==> src/rtl/seq_mul16_unit.sv <==
// Iterative shift-and-add multiplier: one partial product per clock, signed or unsigned
// operands, 2*WIDTH product with an overflow flag held until the consumer takes it.
module seq_mul16_unit #(
    parameter int WIDTH = 16
) (
    input  logic             clk,
    input  logic             reset,
    input  logic             in_valid,
    output logic             in_ready,
    input  logic [WIDTH-1:0] a,
    input  logic [WIDTH-1:0] b,
    input  logic             op_signed,
    output logic             out_valid,
    input  logic             out_ready,
    output logic [WIDTH-1:0] prod_lo,
    output logic [WIDTH-1:0] prod_hi,
    output logic             overflow,
    output logic             busy,
    output logic [1:0]       o_dbg_state
);

    localparam int CW = $clog2(WIDTH) + 1;

    typedef enum logic [1:0] {
        S_IDLE = 2'd0,
        S_RUN  = 2'd1,
        S_FIX  = 2'd2,
        S_DONE = 2'd3
    } state_t;

    state_t           r_state;
    state_t           w_state_nxt;

    logic [CW-1:0]    r_cnt;
    logic [WIDTH-1:0] r_mcand;
    logic [WIDTH-1:0] r_acc_hi;
    logic [WIDTH-1:0] r_mq;
    logic             r_neg;
    logic             r_signed;
    logic [WIDTH-1:0] r_prod_lo;
    logic [WIDTH-1:0] r_prod_hi;
    logic             r_ovf;

    logic             w_accept;
    logic             w_release;
    logic             w_last_iter;
    logic [WIDTH-1:0] w_abs_a;
    logic [WIDTH-1:0] w_abs_b;
    logic             w_neg_in;
    logic [WIDTH-1:0] w_addend;
    logic [WIDTH:0]   w_sum;
    logic [2*WIDTH-1:0] w_prod;
    logic [2*WIDTH-1:0] w_res;
    logic             w_ovf;

    // Handshakes: a transfer happens on a rising edge where valid and ready are both high.
    // in_ready is high only in IDLE and out_valid only in DONE; the other side's valid/ready
    // is ignored outside those states, and operands are sampled only at the accept edge.
    assign w_accept    = in_valid & in_ready;
    assign w_release   = out_valid & out_ready;
    assign w_last_iter = (r_cnt == CW'(WIDTH - 1));

    // ------------------------------------------------------------------
    // Control
    // ------------------------------------------------------------------
    always_ff @(posedge clk or posedge reset) begin
        if (reset) begin
            r_state <= S_IDLE;
        end else begin
            r_state <= w_state_nxt;
        end
    end

    always_comb begin
        w_state_nxt = r_state;
        case (r_state)
            S_IDLE: if (w_accept)    w_state_nxt = S_RUN;
            S_RUN:  if (w_last_iter) w_state_nxt = S_FIX;
            S_FIX:                   w_state_nxt = S_DONE;
            S_DONE: if (w_release)   w_state_nxt = S_IDLE;
            default:                 w_state_nxt = S_IDLE;
        endcase
    end

    assign in_ready    = (r_state == S_IDLE);
    assign out_valid   = (r_state == S_DONE);
    assign busy        = (r_state == S_RUN) || (r_state == S_FIX);
    assign o_dbg_state = r_state;

    // ------------------------------------------------------------------
    // Datapath
    // ------------------------------------------------------------------
    // Magnitudes fit in WIDTH unsigned bits: |0x8000| stays 0x8000.
    assign w_abs_a  = (op_signed & a[WIDTH-1]) ? (-a) : a;
    assign w_abs_b  = (op_signed & b[WIDTH-1]) ? (-b) : b;
    assign w_neg_in = op_signed & (a[WIDTH-1] ^ b[WIDTH-1]);

    assign w_addend = r_mq[0] ? r_mcand : '0;
    assign w_sum    = {1'b0, r_acc_hi} + {1'b0, w_addend};

    // Negating a zero magnitude gives zero, so no -0 can appear.
    assign w_prod = {r_acc_hi, r_mq};
    assign w_res  = r_neg ? (-w_prod) : w_prod;

    always_comb begin
        w_ovf = 1'b0;
        if (r_signed) begin
            w_ovf = (w_res[2*WIDTH-1:WIDTH] != {WIDTH{w_res[WIDTH-1]}});
        end else begin
            w_ovf = |w_res[2*WIDTH-1:WIDTH];
        end
    end

    always_ff @(posedge clk or posedge reset) begin
        if (reset) begin
            r_cnt    <= '0;
            r_mcand  <= '0;
            r_acc_hi <= '0;
            r_mq     <= '0;
            r_neg    <= 1'b0;
            r_signed <= 1'b0;
        end else begin
            case (r_state)
                S_IDLE: begin
                    if (w_accept) begin
                        r_mcand  <= w_abs_a;
                        r_mq     <= w_abs_b;
                        r_acc_hi <= '0;
                        r_cnt    <= '0;
                        r_neg    <= w_neg_in;
                        r_signed <= op_signed;
                    end
                end
                S_RUN: begin
                    // Shift {carry, acc_hi, mq} right by one after the conditional add.
                    r_acc_hi <= w_sum[WIDTH:1];
                    r_mq     <= {w_sum[0], r_mq[WIDTH-1:1]};
                    r_cnt    <= r_cnt + CW'(1);
                end
                default: begin
                end
            endcase
        end
    end

    // Result registers change only in FIX, so they hold through DONE and beyond.
    always_ff @(posedge clk or posedge reset) begin
        if (reset) begin
            r_prod_lo <= '0;
            r_prod_hi <= '0;
            r_ovf     <= 1'b0;
        end else if (r_state == S_FIX) begin
            r_prod_lo <= w_res[WIDTH-1:0];
            r_prod_hi <= w_res[2*WIDTH-1:WIDTH];
            r_ovf     <= w_ovf;
        end
    end

    assign prod_lo  = r_prod_lo;
    assign prod_hi  = r_prod_hi;
    assign overflow = r_ovf;

    // ------------------------------------------------------------------
    // Protocol properties
    // ------------------------------------------------------------------
    a_valid_not_busy : assert property (@(posedge clk) disable iff (reset)
        out_valid |-> !busy);

    a_ready_excl_valid : assert property (@(posedge clk) disable iff (reset)
        in_ready |-> !out_valid);

    a_cnt_in_range : assert property (@(posedge clk) disable iff (reset)
        (r_state == S_RUN) |-> (r_cnt < CW'(WIDTH)));

    a_hold_when_stalled : assert property (@(posedge clk) disable iff (reset)
        (out_valid && !out_ready) |=> (out_valid && $stable(prod_lo)
                                       && $stable(prod_hi) && $stable(overflow)));

endmodule

==> config.mk <==
export PLATFORM = asap7
export DESIGN_NAME = seq_mul16_unit
export DESIGN_NICKNAME = d
export VERILOG_FILES = /design/src/rtl/seq_mul16_unit.sv
export SDC_FILE = /design/constraint.sdc
export NUM_CORES = 1
export LEC_CHECK = 0
export BUFFER_PORTS_ARGS = -buffer_cell BUFx2_ASAP7_75t_R
export CORE_MARGIN = 0.75
export CORE_UTILIZATION = 38
export CORNER = BC
export DETAILED_ROUTE_END_ITERATION = 16
export GPL_TIMING_DRIVEN = 0
export PLACE_DENSITY = 0.54
export REMOVE_ABC_BUFFERS = 1
export SLEW_MARGIN = 10
export SYNTH_ARGS = -nofsm -noshare
export SYNTH_HDL_FRONTEND = slang
export SYNTH_SLANG_ARGS = --single-unit
==> constraint.sdc <==
# times in ps, capacitances in fF
create_clock -name clk -period 650 [get_ports clk]
set_clock_uncertainty 10 [all_clocks]
set_input_delay 0 -clock clk [delete_from_list [all_inputs] [get_ports clk]]
set_output_delay 0 -clock clk [all_outputs]
set_load 1 [all_outputs]
==> asap7_excerpts/config.mk <==
# Excerpt of asap7/config.mk
# The design's config.mk overrides what is set with ?=.
export DONT_USE_CELLS          = *x1p*_ASAP7* *xp*_ASAP7*
export DONT_USE_CELLS          += SDF* ICG*
export MIN_ROUTING_LAYER       ?= M2
export MIN_CLK_ROUTING_LAYER   ?= M4
export MAX_ROUTING_LAYER       ?= M7
==> asap7_excerpts/tech.lef <==
# Excerpt of asap7/lef/asap7_tech_1x_201209.lef
LAYER M1
  TYPE ROUTING ;
  DIRECTION VERTICAL ;
  PITCH 0.036 ;
  WIDTH 0.018 ;
END M1
LAYER M2
  TYPE ROUTING ;
  DIRECTION HORIZONTAL ;
  WIDTH 0.018 ;
  PITCH 0.045 0.036 ;
END M2
LAYER M3
  TYPE ROUTING ;
  DIRECTION VERTICAL ;
  PITCH 0.036 ;
  WIDTH 0.018 ;
END M3
LAYER M4
  TYPE ROUTING ;
  DIRECTION HORIZONTAL ;
  PITCH 0.048 ;
  WIDTH 0.024 ;
END M4
LAYER M5
  TYPE ROUTING ;
  DIRECTION VERTICAL ;
  PITCH 0.048 ;
  WIDTH 0.024 ;
END M5
LAYER M6
  TYPE ROUTING ;
  DIRECTION HORIZONTAL ;
  PITCH 0.064 ;
  WIDTH 0.032 ;
END M6
LAYER M7
  TYPE ROUTING ;
  DIRECTION VERTICAL ;
  PITCH 0.064 ;
  WIDTH 0.032 ;
  TYPE ROUTING ;
  DIRECTION VERTICAL ;
END M7
# Excerpt of asap7/lef/asap7sc7p5t_28_R_1x_220121a.lef
SITE asap7sc7p5t
  CLASS CORE ;
  SIZE 0.054 BY 0.270 ;
END asap7sc7p5t
==> asap7_excerpts/setRC.tcl <==
# Excerpt of asap7/setRC.tcl
# kohm/um and fF/um, for estimates until the routed wires are extracted.
set_layer_rc -layer M2 -resistance 4.62311E-02 -capacitance 1.84542E-01
set_layer_rc -layer M3 -resistance 3.63251E-02 -capacitance 1.53955E-01
set_layer_rc -layer M4 -resistance 2.03083E-02 -capacitance 1.89434E-01
set_layer_rc -layer M5 -resistance 1.93005E-02 -capacitance 1.71593E-01
set_layer_rc -layer M6 -resistance 1.18619E-02 -capacitance 1.76146E-01
set_layer_rc -layer M7 -resistance 1.25311E-02 -capacitance 1.47030E-01
set_wire_rc -signal -resistance 3.23151E-02 -capacitance 1.73323E-01
set_wire_rc -clock -resistance 5.13971E-02 -capacitance 1.44549E-01
==> asap7_excerpts/cells.lib <==
/* Parts of the Liberty data used for synthesis and timing (excerpt, values as in the source). It
   holds, for a selection of cell families, the type with the most total area after synthesis of the
   first run. It also covers part of the worst setup path after synthesis of the first run. Some of
   that path's arcs have their delay table, with only the index points near the path's slews and
   loads. Of an arc's conditions, only those that set its delay on the path are kept. Further tables
   are examples, with their first few index points only. All files have the units and conditions of
   the first. Everything else is left out. */
/* asap7/lib/NLDM/asap7sc7p5t_AO_RVT_FF_nldm_211120.lib.gz */
library (asap7sc7p5t_AO_RVT_FF_nldm_211120) {
  delay_model : table_lookup;
  capacitive_load_unit (1,ff);
  leakage_power_unit : "1pW";
  time_unit : "1ps";
  voltage_unit : "1V";
  nom_temperature : 0;
  nom_voltage : 0.77;
  operating_conditions (PVT_0P77V_0C) {
    process : 1;
    temperature : 0;
    voltage : 0.77;
  }
  lu_table_template (delay_template_7x7_x1) {
    variable_1 : input_net_transition;
    variable_2 : total_output_net_capacitance;
  }
  cell (AO21x1_ASAP7_75t_R) {
    area : 0.08748;
    leakage_power () {
      value : 82.0151;
    }
    pin (Y) {
      direction : output;
      function : "(A1 * A2) + (B)";
      max_capacitance : 46.08;
    }
    pin (A1) {
      direction : input;
      capacitance : 0.620008;
      rise_capacitance : 0.620008;
      fall_capacitance : 0.611597;
    }
    pin (A2) {
      direction : input;
      capacitance : 0.634173;
      rise_capacitance : 0.634173;
      fall_capacitance : 0.634001;
    }
    pin (B) {
      direction : input;
      capacitance : 0.634463;
      rise_capacitance : 0.626818;
      fall_capacitance : 0.634463;
    }
  }
  cell (AO31x2_ASAP7_75t_R) {
    area : 0.23328;
    pin (Y) {
      direction : output;
      function : "(A1 * A2 * A3) + (B)";
      max_capacitance : 92.16;
      timing () {
        related_pin : "A1";
        timing_sense : positive_unate;
        timing_type : combinational;
        cell_rise (delay_template_7x7_x1) {
          index_1 ("20, 40, 80");
          index_2 ("1.44, 2.88");
          values ( \
            "19.2428, 21.7983", \
            "22.7915, 25.3844", \
            "27.7916, 30.3608" \
          );
        }
      }
    }
    pin (A1) {
      direction : input;
      capacitance : 1.23661;
      rise_capacitance : 1.22024;
      fall_capacitance : 1.23661;
    }
    pin (A2) {
      direction : input;
      capacitance : 1.15767;
      rise_capacitance : 1.15767;
      fall_capacitance : 1.15603;
    }
    pin (A3) {
      direction : input;
      capacitance : 1.1476;
      rise_capacitance : 1.1476;
      fall_capacitance : 1.14603;
    }
    pin (B) {
      direction : input;
      capacitance : 0.995971;
      rise_capacitance : 0.995971;
      fall_capacitance : 0.99529;
    }
  }
}
/* asap7/lib/NLDM/asap7sc7p5t_INVBUF_RVT_FF_nldm_220122.lib.gz */
library (asap7sc7p5t_INVBUF_RVT_FF_nldm_211120) {
  lu_table_template (delay_template_7x7_x1) {
    variable_1 : input_net_transition;
    variable_2 : total_output_net_capacitance;
  }
  cell (BUFx3_ASAP7_75t_R) {
    area : 0.08748;
    pin (Y) {
      direction : output;
      function : "A";
      max_capacitance : 92.16;
      timing () {
        related_pin : "A";
        timing_sense : positive_unate;
        timing_type : combinational;
        cell_rise (delay_template_7x7_x1) {
          index_1 ("10, 20");
          index_2 ("2.88, 5.76, 11.52");
          values ( \
            "14.7776, 17.6644, 22.9715", \
            "17.495, 20.3944, 25.6585" \
          );
        }
      }
    }
    pin (A) {
      direction : input;
      capacitance : 0.693513;
      rise_capacitance : 0.693366;
      fall_capacitance : 0.693513;
    }
  }
}
/* asap7/lib/NLDM/asap7sc7p5t_SIMPLE_RVT_FF_nldm_211120.lib.gz */
library (asap7sc7p5t_SIMPLE_RVT_FF_nldm_250407) {
  lu_table_template (delay_template_7x7) {
    variable_1 : input_net_transition;
    variable_2 : total_output_net_capacitance;
  }
  cell (AND5x2_ASAP7_75t_R) {
    area : 0.2916;
    pin (Y) {
      direction : output;
      function : "(A * B * C * D * E)";
      max_capacitance : 368.64;
      timing () {
        related_pin : "D";
        timing_sense : positive_unate;
        timing_type : combinational;
        cell_rise (delay_template_7x7) {
          index_1 ("10, 20");
          index_2 ("5.76, 11.52, 23.04");
          values ( \
            "36.7205, 45.7916, 61.9749", \
            "38.3119, 47.3859, 63.571" \
          );
        }
      }
    }
    pin (A) {
      direction : input;
      capacitance : 1.08663;
      rise_capacitance : 1.08328;
      fall_capacitance : 1.08663;
    }
    pin (B) {
      direction : input;
      capacitance : 1.0386;
      rise_capacitance : 1.0386;
      fall_capacitance : 1.00759;
    }
    pin (C) {
      direction : input;
      capacitance : 1.07039;
      rise_capacitance : 1.07039;
      fall_capacitance : 1.03911;
    }
    pin (D) {
      direction : input;
      capacitance : 1.03709;
      rise_capacitance : 1.03709;
      fall_capacitance : 1.00225;
    }
    pin (E) {
      direction : input;
      capacitance : 1.02537;
      rise_capacitance : 1.02537;
      fall_capacitance : 0.990492;
    }
  }
  cell (OR5x1_ASAP7_75t_R) {
    area : 0.11664;
    pin (Y) {
      direction : output;
      function : "(A) + (B) + (C) + (D) + (E)";
      max_capacitance : 46.08;
      timing () {
        related_pin : "C";
        timing_sense : positive_unate;
        timing_type : combinational;
        cell_fall (delay_template_7x7) {
          index_1 ("5, 10, 20");
          index_2 ("0.72, 1.44, 2.88");
          values ( \
            "29.7342, 32.9143, 38.0693", \
            "30.6795, 33.8577, 39.0094", \
            "32.4741, 35.6496, 40.7989" \
          );
        }
      }
    }
    pin (A) {
      direction : input;
      capacitance : 0.56734;
      rise_capacitance : 0.56734;
      fall_capacitance : 0.565436;
    }
    pin (B) {
      direction : input;
      capacitance : 0.522478;
      rise_capacitance : 0.511084;
      fall_capacitance : 0.522478;
    }
    pin (C) {
      direction : input;
      capacitance : 0.520474;
      rise_capacitance : 0.508527;
      fall_capacitance : 0.520474;
    }
    pin (D) {
      direction : input;
      capacitance : 0.52088;
      rise_capacitance : 0.508005;
      fall_capacitance : 0.52088;
    }
    pin (E) {
      direction : input;
      capacitance : 0.561649;
      rise_capacitance : 0.547954;
      fall_capacitance : 0.561649;
    }
  }
  cell (XOR2x2_ASAP7_75t_R) {
    area : 0.16038;
    cell_leakage_power : 157.72;
    leakage_power () {
      value : 157.72;
    }
    pin (Y) {
      direction : output;
      function : "(A * !B) + (!A * B)";
      max_capacitance : 92.16;
      timing () {
        related_pin : "B";
        timing_sense : negative_unate;
        timing_type : combinational;
        when : "A";
        cell_fall (delay_template_7x7) {
          index_1 ("5, 10, 20");
          index_2 ("1.44, 2.88, 5.76");
          values ( \
            "19.3111, 21.4655, 25.1943", \
            "20.2357, 22.3915, 26.12", \
            "21.753, 23.9146, 27.6383" \
          );
        }
      }
    }
    pin (A) {
      direction : input;
      capacitance : 0.995826;
      rise_capacitance : 0.918719;
      fall_capacitance : 0.995826;
    }
    pin (B) {
      direction : input;
      capacitance : 1.08174;
      rise_capacitance : 1.08174;
      fall_capacitance : 1.0752;
    }
  }
}
/* asap7/lib/NLDM/asap7sc7p5t_SEQ_RVT_FF_nldm_220123.lib */
library (asap7sc7p5t_SEQ_RVT_FF_nldm_220123) {
  lu_table_template (delay_template_7x7) {
    variable_1 : input_net_transition;
    variable_2 : total_output_net_capacitance;
  }
  power_lut_template (passive_power_template_7x1) {
    variable_1 : input_transition_time;
  }
  cell (DFFASRHQNx1_ASAP7_75t_R) {
    area : 0.37908;
    leakage_power () {
      value : 190.671;
    }
    pin (QN) {
      direction : output;
      function : "IQN";
      max_capacitance : 46.08;
      timing () {
        related_pin : "CLK";
        timing_sense : non_unate;
        timing_type : rising_edge;
        cell_rise (delay_template_7x7) {
          index_1 ("5, 10");
          index_2 ("1.44, 2.88, 5.76");
          values ( \
            "40.4758, 46.3054, 55.9834", \
            "42.001, 47.8334, 57.5094" \
          );
        }
      }
    }
    pin (CLK) {
      direction : input;
      capacitance : 0.503152;
      rise_capacitance : 0.503152;
      fall_capacitance : 0.502958;
      internal_power () {
        when : "(!D * !RESETN * !SETN * !QN)";
        rise_power (passive_power_template_7x1) {
          index_1 ("5, 10");
          values ( \
            "0.3345, 0.32966" \
          );
        }
      }
    }
    pin (D) {
      direction : input;
      capacitance : 0.623429;
      rise_capacitance : 0.623429;
      fall_capacitance : 0.620511;
    }
    pin (RESETN) {
      direction : input;
      capacitance : 0.802909;
      rise_capacitance : 0.802909;
      fall_capacitance : 0.800303;
    }
    pin (SETN) {
      direction : input;
      capacitance : 1.16446;
      rise_capacitance : 1.16211;
      fall_capacitance : 1.16446;
    }
    ff (IQN,IQNN) {
      clear : "!SETN";
      clocked_on : "CLK";
      next_state : "!D";
      preset : "!RESETN";
    }
  }
}
* Use of the excerpt's cells after synthesis of the first run
** Instances and area
- DFFASRHQNx1 :: number 90, total area 34.117 um2
- XOR2x2 :: number 43, total area 6.896 um2
- AO21x1 :: number 68, total area 5.949 um2
- AO31x2 :: number 3, total area 0.700 um2
- OR5x1 :: number 5, total area 0.583 um2
- AND5x2 :: number 1, total area 0.292 um2
- BUFx3 :: number 2, total area 0.175 um2
- other types (34) :: number 522, total area 50.782 um2
- all cells :: number 734, total area 99.494 um2

* Slew, load and delay along the worst setup path after synthesis of the first run
OpenSTA, ideal clock, no wires.
** Launch
- Path kind :: flip-flop to flip-flop
- Clock arrival at the launching flip-flop :: 0.0 ps
** Arcs
- DFFASRHQNx1 :: pins CLK->QN, edges rise->rise, input slew 0.0 ps, fanout 7, load capacitance 5.06 fF, arc delay 52.1 ps, arrival at the output 52.1 ps
- AND4x1 :: pins B->Y, edges rise->rise, input slew 39.9 ps, fanout 1, load capacitance 0.69 fF, arc delay 26.2 ps, arrival at the output 78.3 ps
- BUFx3 :: pins A->Y, edges rise->rise, input slew 10.8 ps, fanout 9, load capacitance 6.27 fF, arc delay 18.4 ps, arrival at the output 96.7 ps
- AND5x2 :: pins D->Y, edges rise->rise, input slew 15.7 ps, fanout 5, load capacitance 4.27 fF, arc delay 35.3 ps, arrival at the output 131.9 ps
- AO31x2 :: pins A1->Y, edges rise->rise, input slew 21.0 ps, fanout 1, load capacitance 1.08 fF, arc delay 18.8 ps, arrival at the output 150.7 ps
- XOR2x2 :: pins B->Y, edges rise->fall, input slew 9.1 ps, fanout 3, load capacitance 1.78 fF, arc delay 20.6 ps, arrival at the output 171.3 ps
- OR5x1 :: pins C->Y, edges fall->fall, input slew 9.6 ps, fanout 1, load capacitance 0.63 fF, arc delay 30.2 ps, arrival at the output 201.5 ps
- OR4x1 :: pins D->Y, edges fall->fall, input slew 10.8 ps, fanout 2, load capacitance 2.56 fF, arc delay 32.9 ps, arrival at the output 234.5 ps
- OAI22x1 :: pins A2->Y, edges fall->rise, input slew 19.2 ps, fanout 1, load capacitance 1.33 fF, arc delay 13.0 ps, arrival at the output 247.5 ps
- AOI22x1 :: pins A2->Y, edges rise->fall, input slew 18.2 ps, fanout 1, load capacitance 0.62 fF, arc delay 8.7 ps, arrival at the output 256.2 ps
** At the end point
- Data arrival time :: 256.2 ps
- Required time :: 633.4 ps
- Slack :: 377.2 ps

==> reports/summary.txt, run 1 <==
Status -> finished clean
Internal Dissipation -> 1.12 mW
FF-to-FF path depth -> 6
Final setup TNS -> 0 ps
Post-synth top cells -> DFFASRHQNx1 (90), AO21x1 (68), INVx1 (66), BUFx2 (48), AND2x2 (45)
# setup viols final -> 0
Final wirelength -> 2.18 mm
Slowest cell on the critical path -> NAND2x1
P_leak -> 65.9 nW
Largest net degree at the start of global routing -> 41
RSZ-0062 raised after global routing -> no
Setup crit start kind -> register
Vias in the first global route -> 7149
Maximum vdd drop -> 4430 µV
Clock share of power -> 0.071
Filler cell count -> 1401
Cts bufs inserted -> 9
Final Power -> 1.90 mW
Finished Layout Cells -> 1095
Hold path depth -> 6
Synthesized area -> 99.5 µm²
N_diodes -> 0
Top delay family on crit path -> simple AND/OR/NAND/NOR gates
Nets -> 1009
Worst R2R Start -> o_dbg_state[0]
Final instance area -> 119 µm²
Worst-path clk slew -> 24 ps
Area growth syn-to-layout -> 19.9%
Syn Inst Count -> 734
Via density -> 6.92
Drt drc -> 0
H-Tree Depth -> 3
FMAX -> 2480 MHz
Worst Hold Class -> primary input to register
Sequential share of power -> 0.283
DIE WIDTH -> 17.7 µm
RePlAce Congestion -> 0.538
Core area -> 257 µm²
CP endpoint kind -> register
CP peak stage delay -> 127 ps
Tcrit/Tclk final -> 0.621
CTS tree -> built
Total grt overflow -> 0
Top cells by area, synth -> DFFASRHQNx1 (34%), XOR2x2 (6.9%), XNOR2x2 (6.1%)
Avg Inst Size Synth -> 0.136 µm²
Hold EP -> r_mcand[11]
Syn. warnings -> 1
Clk sinks -> 90
Area after DPL -> 109 µm²
Yosys top cell by area -> DFFASRHQNx1
Sequential Area -> 34.1 µm²
Psw -> 0.778 mW
Antenna-violating nets left -> 0
Hold Startpoint -> a[11]
FF-to-FF setup slack -> 246 ps
Final Hold Violating Endpoints -> 0
First-pass GRT wire length -> 3.52 mm
All-layer global routing usage -> 0.0848
Req. time, crit path -> 677 ps
Switching part of the total power -> 0.410
Post_cts resized -> 0
Pwr dens -> 15900 nW/µm²
Row cnt -> 59
Pins over their slew limit -> 0
Count leader, synth -> DFFASRHQNx1
Reg2reg end -> r_mq[15]
Worst rel slew slack -> 0.163
CP max FO -> 29
Unique masters post-synth -> 41
Post-DP HPWL -> 1.55 mm
Data arrival, critical path -> 431 ps
Combinational power share -> 0.646
Setup WS post-layout -> 246 ps
Clock Latency Late Sink -> 51 ps
Die height -> 17.7 µm
Initial Util -> 0.387
Share of the synthesized area in the top cell type -> 0.343
Crit path cell chain -> INVx1, NAND2x1, AND2x2, AO32x1, BUFx2, OA21x2
Setup Fix Bufs, Post-CTS -> 0
Wire per inst -> 1.99 µm
DRT iter0 DRCs -> 141
# IOs -> 75
Port bufs -> 74
Total of max-cap violations -> 0
CTS Hold Buffers Added -> 114
Ratio of cells with drive above 1 in the final layout -> 0.454
Slew @ Worst Pin -> 268 ps
FFs w/ async S/R, synth -> 1.00
Share of the yosys chip area belonging to registers -> 0.343
Drt first pass iters -> 4
Placed cell count -> 965
Pre-CTS setup slack -> 250 ps
Root Buffer -> BUFx4
Setup CP Type -> register to register
Max Root-Sink Buffers -> 2
Synth Register Bits -> 90
Prevailing post-synth register cell -> DFFASRHQNx1
CP Buf/Inv Count -> 2
Area of the multi-input gates -> 58.4 µm²
Die area -> 313 µm²
Vias after detailed routing -> 7582
Tmin final -> 404 ps
[stage by stage]
stage | utilization | hold slack (ps)
6_report | 0.464 | 3.14
2_1_floorplan | - | -8.05
5_1_grt | 0.464 | 1.76
4_1_cts | 0.464 | 1.77
3_5_place_dp | 0.424 | 5.90
3_3_place_gp | 0.421 | 10.5
[area by class of cell]
class	count	share of cell area
Inverter	66	0.0243
Tap cell	118	0.0289
Tie cell	90	0.0330
Clock inverter	5	0.00367
Sequential cell	90	0.286
Multi-Input combinational cell	524	0.490
Timing Repair Buffer	191	0.123
Clock buffer	11	0.0111
[cells by family after synthesis]
group,after synthesis,share of synthesized area
buffers and inverters,119,0.0695
flip-flops,90,0.343
AND/OR/NAND/NOR,232,0.216
other,1,0.000440
AO/OA/AOI/OAI,201,0.227
adder cells (fa/ha/maj),9,0.0119
XOR/XNOR,82,0.132
[sequential cells by signal, indices dropped and copies added, names as in the netlist]
name,count
r_mq,16
r_neg,1
r_mcand,16
r_cnt,5
prod_hi,16
o_dbg_state,2
r_acc_hi,16
overflow,1
r_signed,1
prod_lo,16
[worst max-delay path by stage]
stage / start / endpoint / slack, ps / cells after the start
final: o_dbg_state[0] / r_mq[15] / 246 / 6
after global routing: r_mq[0] / overflow / 233 / 8
after CTS: r_mq[0] / overflow / 246 / 8
after detailed placement: r_mq[0] / overflow / 250 / 8
after global placement: r_mq[0] / overflow / 255 / 8
after floorplan: r_mq[0] / overflow / 279 / 8
[routing by layer]
| metal | vias up | share of wire | global-route usage | routed length [µm] |
|---|---|---|---|---|
| M1 | 2927 | - | - | - |
| M6 | 0 | 0 | 0 | 0 |
| M7 | - | 0 | 0 | 0 |
| M5 | 0 | 0.022 | 0.0197 | 47 |
| M3 | 333 | 0.51 | 0.179 | 1110 |
| M2 | 4267 | 0.42 | 0.199 | 906 |
| M4 | 55 | 0.053 | 0.0130 | 115 |
[cell usage in the layout, fill, tap and decap left out, drive strengths merged, types with 5 or more instances in the layout]
master / n
NOR2: 18
BUF: 202
AND3: 29
OR5: 5
NAND2: 41
MAJ: 9
XOR2: 43
DFFASRHQN: 90
OA211: 15
AOI21: 6
OAI22: 15
INV: 71
OR2: 26
OR3: 26
OR4: 8
XNOR2: 39
OA21: 43
AND5: 7
TIEHI: 90
OA222: 6
AO21: 70
AND4: 24
AND2: 45
AO32: 9
OAI21: 17
[tightest hold or removal path: stages]
cell	delay, ps
BUFx2	10
BUFx2	12
BUFx2	12
XOR2x2	17
BUFx2	12
OA21x2	15
[power by group through the flow]
stage,Clock [mW],Combinational [mW],Sequential (mW)
finish,0.135,1.23,0.537
global route,0.142,1.28,0.549
CTS,0.136,1.23,0.536
detailed placement,0,1.19,0.543
global placement,0,1.18,0.543
floorplan,0,1.03,0.515
Power figures use the tool's default switching activity.
==> run 2, diff against run 1 <==
--- a/config.mk
+++ b/config.mk
@@ -5,13 +5,14 @@
 export SDC_FILE = /design/constraint.sdc
 export NUM_CORES = 1
 export LEC_CHECK = 0
+export ABC_AREA = 1
 export BUFFER_PORTS_ARGS = -buffer_cell BUFx2_ASAP7_75t_R
 export CORE_MARGIN = 0.75
 export CORE_UTILIZATION = 38
 export CORNER = BC
 export DETAILED_ROUTE_END_ITERATION = 16
 export GPL_TIMING_DRIVEN = 0
-export PLACE_DENSITY = 0.54
+export PLACE_DENSITY = 0.56
 export REMOVE_ABC_BUFFERS = 1
 export SLEW_MARGIN = 10
 export SYNTH_ARGS = -nofsm -noshare
==> constraint.sdc (replaced) <==
# times in ps, capacitances in fF
create_clock -name clk -period 370 [get_ports clk]
set_clock_uncertainty 10 [all_clocks]
set_input_delay 0 -clock clk [delete_from_list [all_inputs] [get_ports clk]]
set_output_delay 0 -clock clk [all_outputs]
set_load 1 [all_outputs]
==> run 2 against run 1 <==
Clock power grew 73%. Die area grew 6.6%. Critical path depth is the same. Critical path type is now register to output port.
==> reports/summary.txt, run 2 <==
Share of the synthesized area in the top cell type -> 0.320 (-0.0231)
Via density -> 6.10 (-12%)
Vias after detailed routing -> 7783 (+2.7%)
Yosys top cell by area -> DFFASRHQNx1
Status -> finished clean
Finished Layout Cells -> 1276 (+17%)
Setup CP Type -> register to output port
Port bufs -> 74 (unchanged)
RSZ-0062 raised after global routing -> no
# setup viols final -> 0 (unchanged)
Worst Hold Class -> primary input to register
Req. time, crit path -> 360 ps (-317 ps)
Die area -> 333 µm² (+6.6%)
Switching part of the total power -> 0.469 (+0.0599)
Root Buffer -> BUFx4
Final setup TNS -> 0 ps (unchanged)
Wire per inst -> 1.72 µm (-13%)
Combinational power share -> 0.665 (+0.019)
Filler cell count -> 1549 (+11%)
M3 WL post-DR -> 1.06 mm (-4.9%)
Syn. warnings -> 1 (unchanged)
Prevailing post-synth register cell -> DFFASRHQNx1
Initial Util -> 0.387 (about the same)
DRT iter0 DRCs -> 121 (-14%)
Max Root-Sink Buffers -> 2 (unchanged)
Placed cell count -> 1134 (+18%)
Synth Register Bits -> 90 (unchanged)
Nets -> 1186 (+18%)
Tcrit/Tclk final -> 0.959
DRT M2 WL -> 987 µm (+8.9%)
Pins over their slew limit -> 0 (unchanged)
Post-synth top cells -> INVx1 (142), NOR2x1 (127), AO21x1 (102), NAND2x1 (101), DFFASRHQNx1 (90)
# IOs -> 75 (unchanged)
Drt first pass iters -> 3 (-1)
Worst rel slew slack -> 0.197 (+0.0346)
CTS tree -> built
Drt drc -> 0 (unchanged)
FMAX -> 2820 MHz
Pwr dens -> 22600 nW/µm² (+42%)
M4 WL -> 109 µm (-5.2%)
Sequential Area -> 34.1 µm² (unchanged)
Maximum vdd drop -> 5040 µV (+14%)
Clock share of power -> 0.080 (+0.009)
Data arrival, critical path -> 345 ps (-86 ps)
Worst-path clk slew -> 21 ps (-2 ps)
Cts bufs inserted -> 9 (unchanged)
N_diodes -> 0 (unchanged)
Area growth syn-to-layout -> 20.8%
Tmin final -> 355 ps
H-Tree Depth -> 3 (unchanged)
Top cells by area, synth -> DFFASRHQNx1 (32%), NOR2x1 (10%), AO21x1 (8.4%)
CP max FO -> 33 (+14%)
Unique masters post-synth -> 34 (-17%)
Vias in the first global route -> 7294 (+2.0%)
Row cnt -> 61 (+3.4%)
Core Util, Final -> 0.467 (+0.00368)
Ratio of cells with drive above 1 in the final layout -> 0.299 (-0.155)
First-pass GRT wire length -> 3.56 mm (+1.3%)
Total of max-cap violations -> 0 (unchanged)
Largest net degree at the start of global routing -> 42 (+2.4%)
CP endpoint kind -> output port
Clk sinks -> 90 (unchanged)
P_leak -> 68.3 nW (+3.6%)
Setup crit start kind -> register
Most frequent cells in the layout -> BUFx2 (202), INVx1 (138), NOR2x1 (125), AO21x1 (102), NAND2x1 (101)
All-layer global routing usage -> 0.0819 (-0.00289)
DIE WIDTH -> 18.3 µm (+3.2%)
Core area -> 276 µm² (+7.2%)
FFs w/ async S/R, synth -> 1.00 (unchanged)
Antenna-violating nets left -> 0 (unchanged)
RePlAce Congestion -> 0.580 (+7.9%)
Sequential share of power -> 0.255 (-0.028)
Post-DP HPWL -> 1.69 mm (+8.8%)
Area of the multi-input gates -> 63.6 µm² (+8.9%)
Total grt overflow -> 0 (unchanged)
Die height -> 18.3 µm (+3.2%)
Avg Inst Size Synth -> 0.121 µm² (-11%)
Synthesized area -> 107 µm² (+7.2%)
Psw -> 1.37 mW (+76%)
Clock Latency Late Sink -> 50 ps (about the same)
Final wirelength -> 2.20 mm (+0.83%)
Final Hold Violating Endpoints -> 0 (unchanged)
Share of the yosys chip area belonging to registers -> 0.320 (-0.0231)
Slew @ Worst Pin -> 257 ps (-11.1 ps)
Commonest non-fill, non-tap cell in the layout -> BUFx2
Internal Dissipation -> 1.55 mW (+38%)
Count leader, synth -> INVx1
Syn Inst Count -> 882 (+20%)
run 2: changes by cell type after synthesis, sizes merged, moves of 17 or more:
cell / change
AND4: -23
OR2: -22
XNOR2: -32
OAI21: +36
NOR2: +111
AO21: +32
OR3: -22
OA21: -29
NAND2: +64
INV: +77
AOI21: +17
BUF: -17
run 2: timing repair:
action                                 CTS  global route
gates resized for setup                  3             2
setup endpoints to repair               19             2
setup buffers                            0             0
hold buffers                           126             0
endpoints found under the hold margin   71             0
run 2: path summary, 6_finish.rpt:
path / start / to / slack [ps] / cells past startpoint
min in group asynchronous: reset / prod_lo[5] / 13 / 8
hold / removal: a[11] / r_mcand[11] / 3 / 6
setup / recovery: o_dbg_state[0] / busy / 15 / 6
max in group asynchronous: reset / r_mcand[13] / 278 / 9
hold reg to reg: prod_hi[3] / prod_hi[3] / 38 / 2
setup reg to reg: r_mq[0] / overflow / 17 / 11
run 2: power groups by stage:
stage	Sequential, mW	Clock, mW	Combinational [mW]
floorplan	0.724	0	1.63
global placement	0.755	0	1.88
detailed placement	0.753	0	1.90
CTS	0.744	0.238	1.95
global route	0.758	0.249	2.04
finish	0.744	0.234	1.94
run 2: cell families after synthesis:
| family | share of synthesized area |
|---|---|
| buffers and inverters | 0.0847 |
| other | 0.000410 |
| and+or+nand+nor | 0.286 |
| adders and majority gates | 0.00123 |
| DFF | 0.320 |
| AOI/OAI and AO/OA | 0.219 |
| xor gates and xnor gates | 0.0887 |
run 2: through the flow:
| step | cell area, µm² | total power [mW] | setup slack [ps] | hold slack (ps) |
|---|---|---|---|---|
| floorplan | 108 | 2.35 | -3.26 | -7.08 |
| global placement | 117 | 2.64 | -105 | 9.12 |
| detailed placement | 118 | 2.65 | -52.9 | 9.60 |
| CTS | 129 | 2.93 | 1.06 | 1.04 |
| global route | 129 | 3.05 | 5.14 | 2.48 |
| finish | 129 | 2.92 | 15.1 | 3.21 |
run 2: area by class of cell:
| class | count | area share |
|---|---|---|
| Multi-Input combinational cell | 612 | 0.494 |
| Sequential cell | 90 | 0.265 |
| Timing Repair Buffer | 203 | 0.121 |
| Inverter | 143 | 0.0493 |
| Tie cell | 90 | 0.0306 |
| Tap cell | 122 | 0.0276 |
| Clock buffer | 13 | 0.0114 |
| Clock inverter | 3 | 0.00204 |
run 2: critical path, stage by stage (launching register included):
cell and delay (ps):
DFFASRHQNx1 63, INVx1 42, NOR2x2 41, BUFx16f 34
INVx2 41, NAND2x1 16, BUFx2 19
run 2: metal layers:
layer | part of all wire | track usage | up-vias
M7 | 0 | 0 | -
M4 | 0.050 | 0.0140 | 41
M5 | 0.020 | 0.0190 | 0
M1 | - | - | 3246
M2 | 0.45 | 0.202 | 4236
M6 | 0 | 0 | 0
M3 | 0.48 | 0.164 | 260
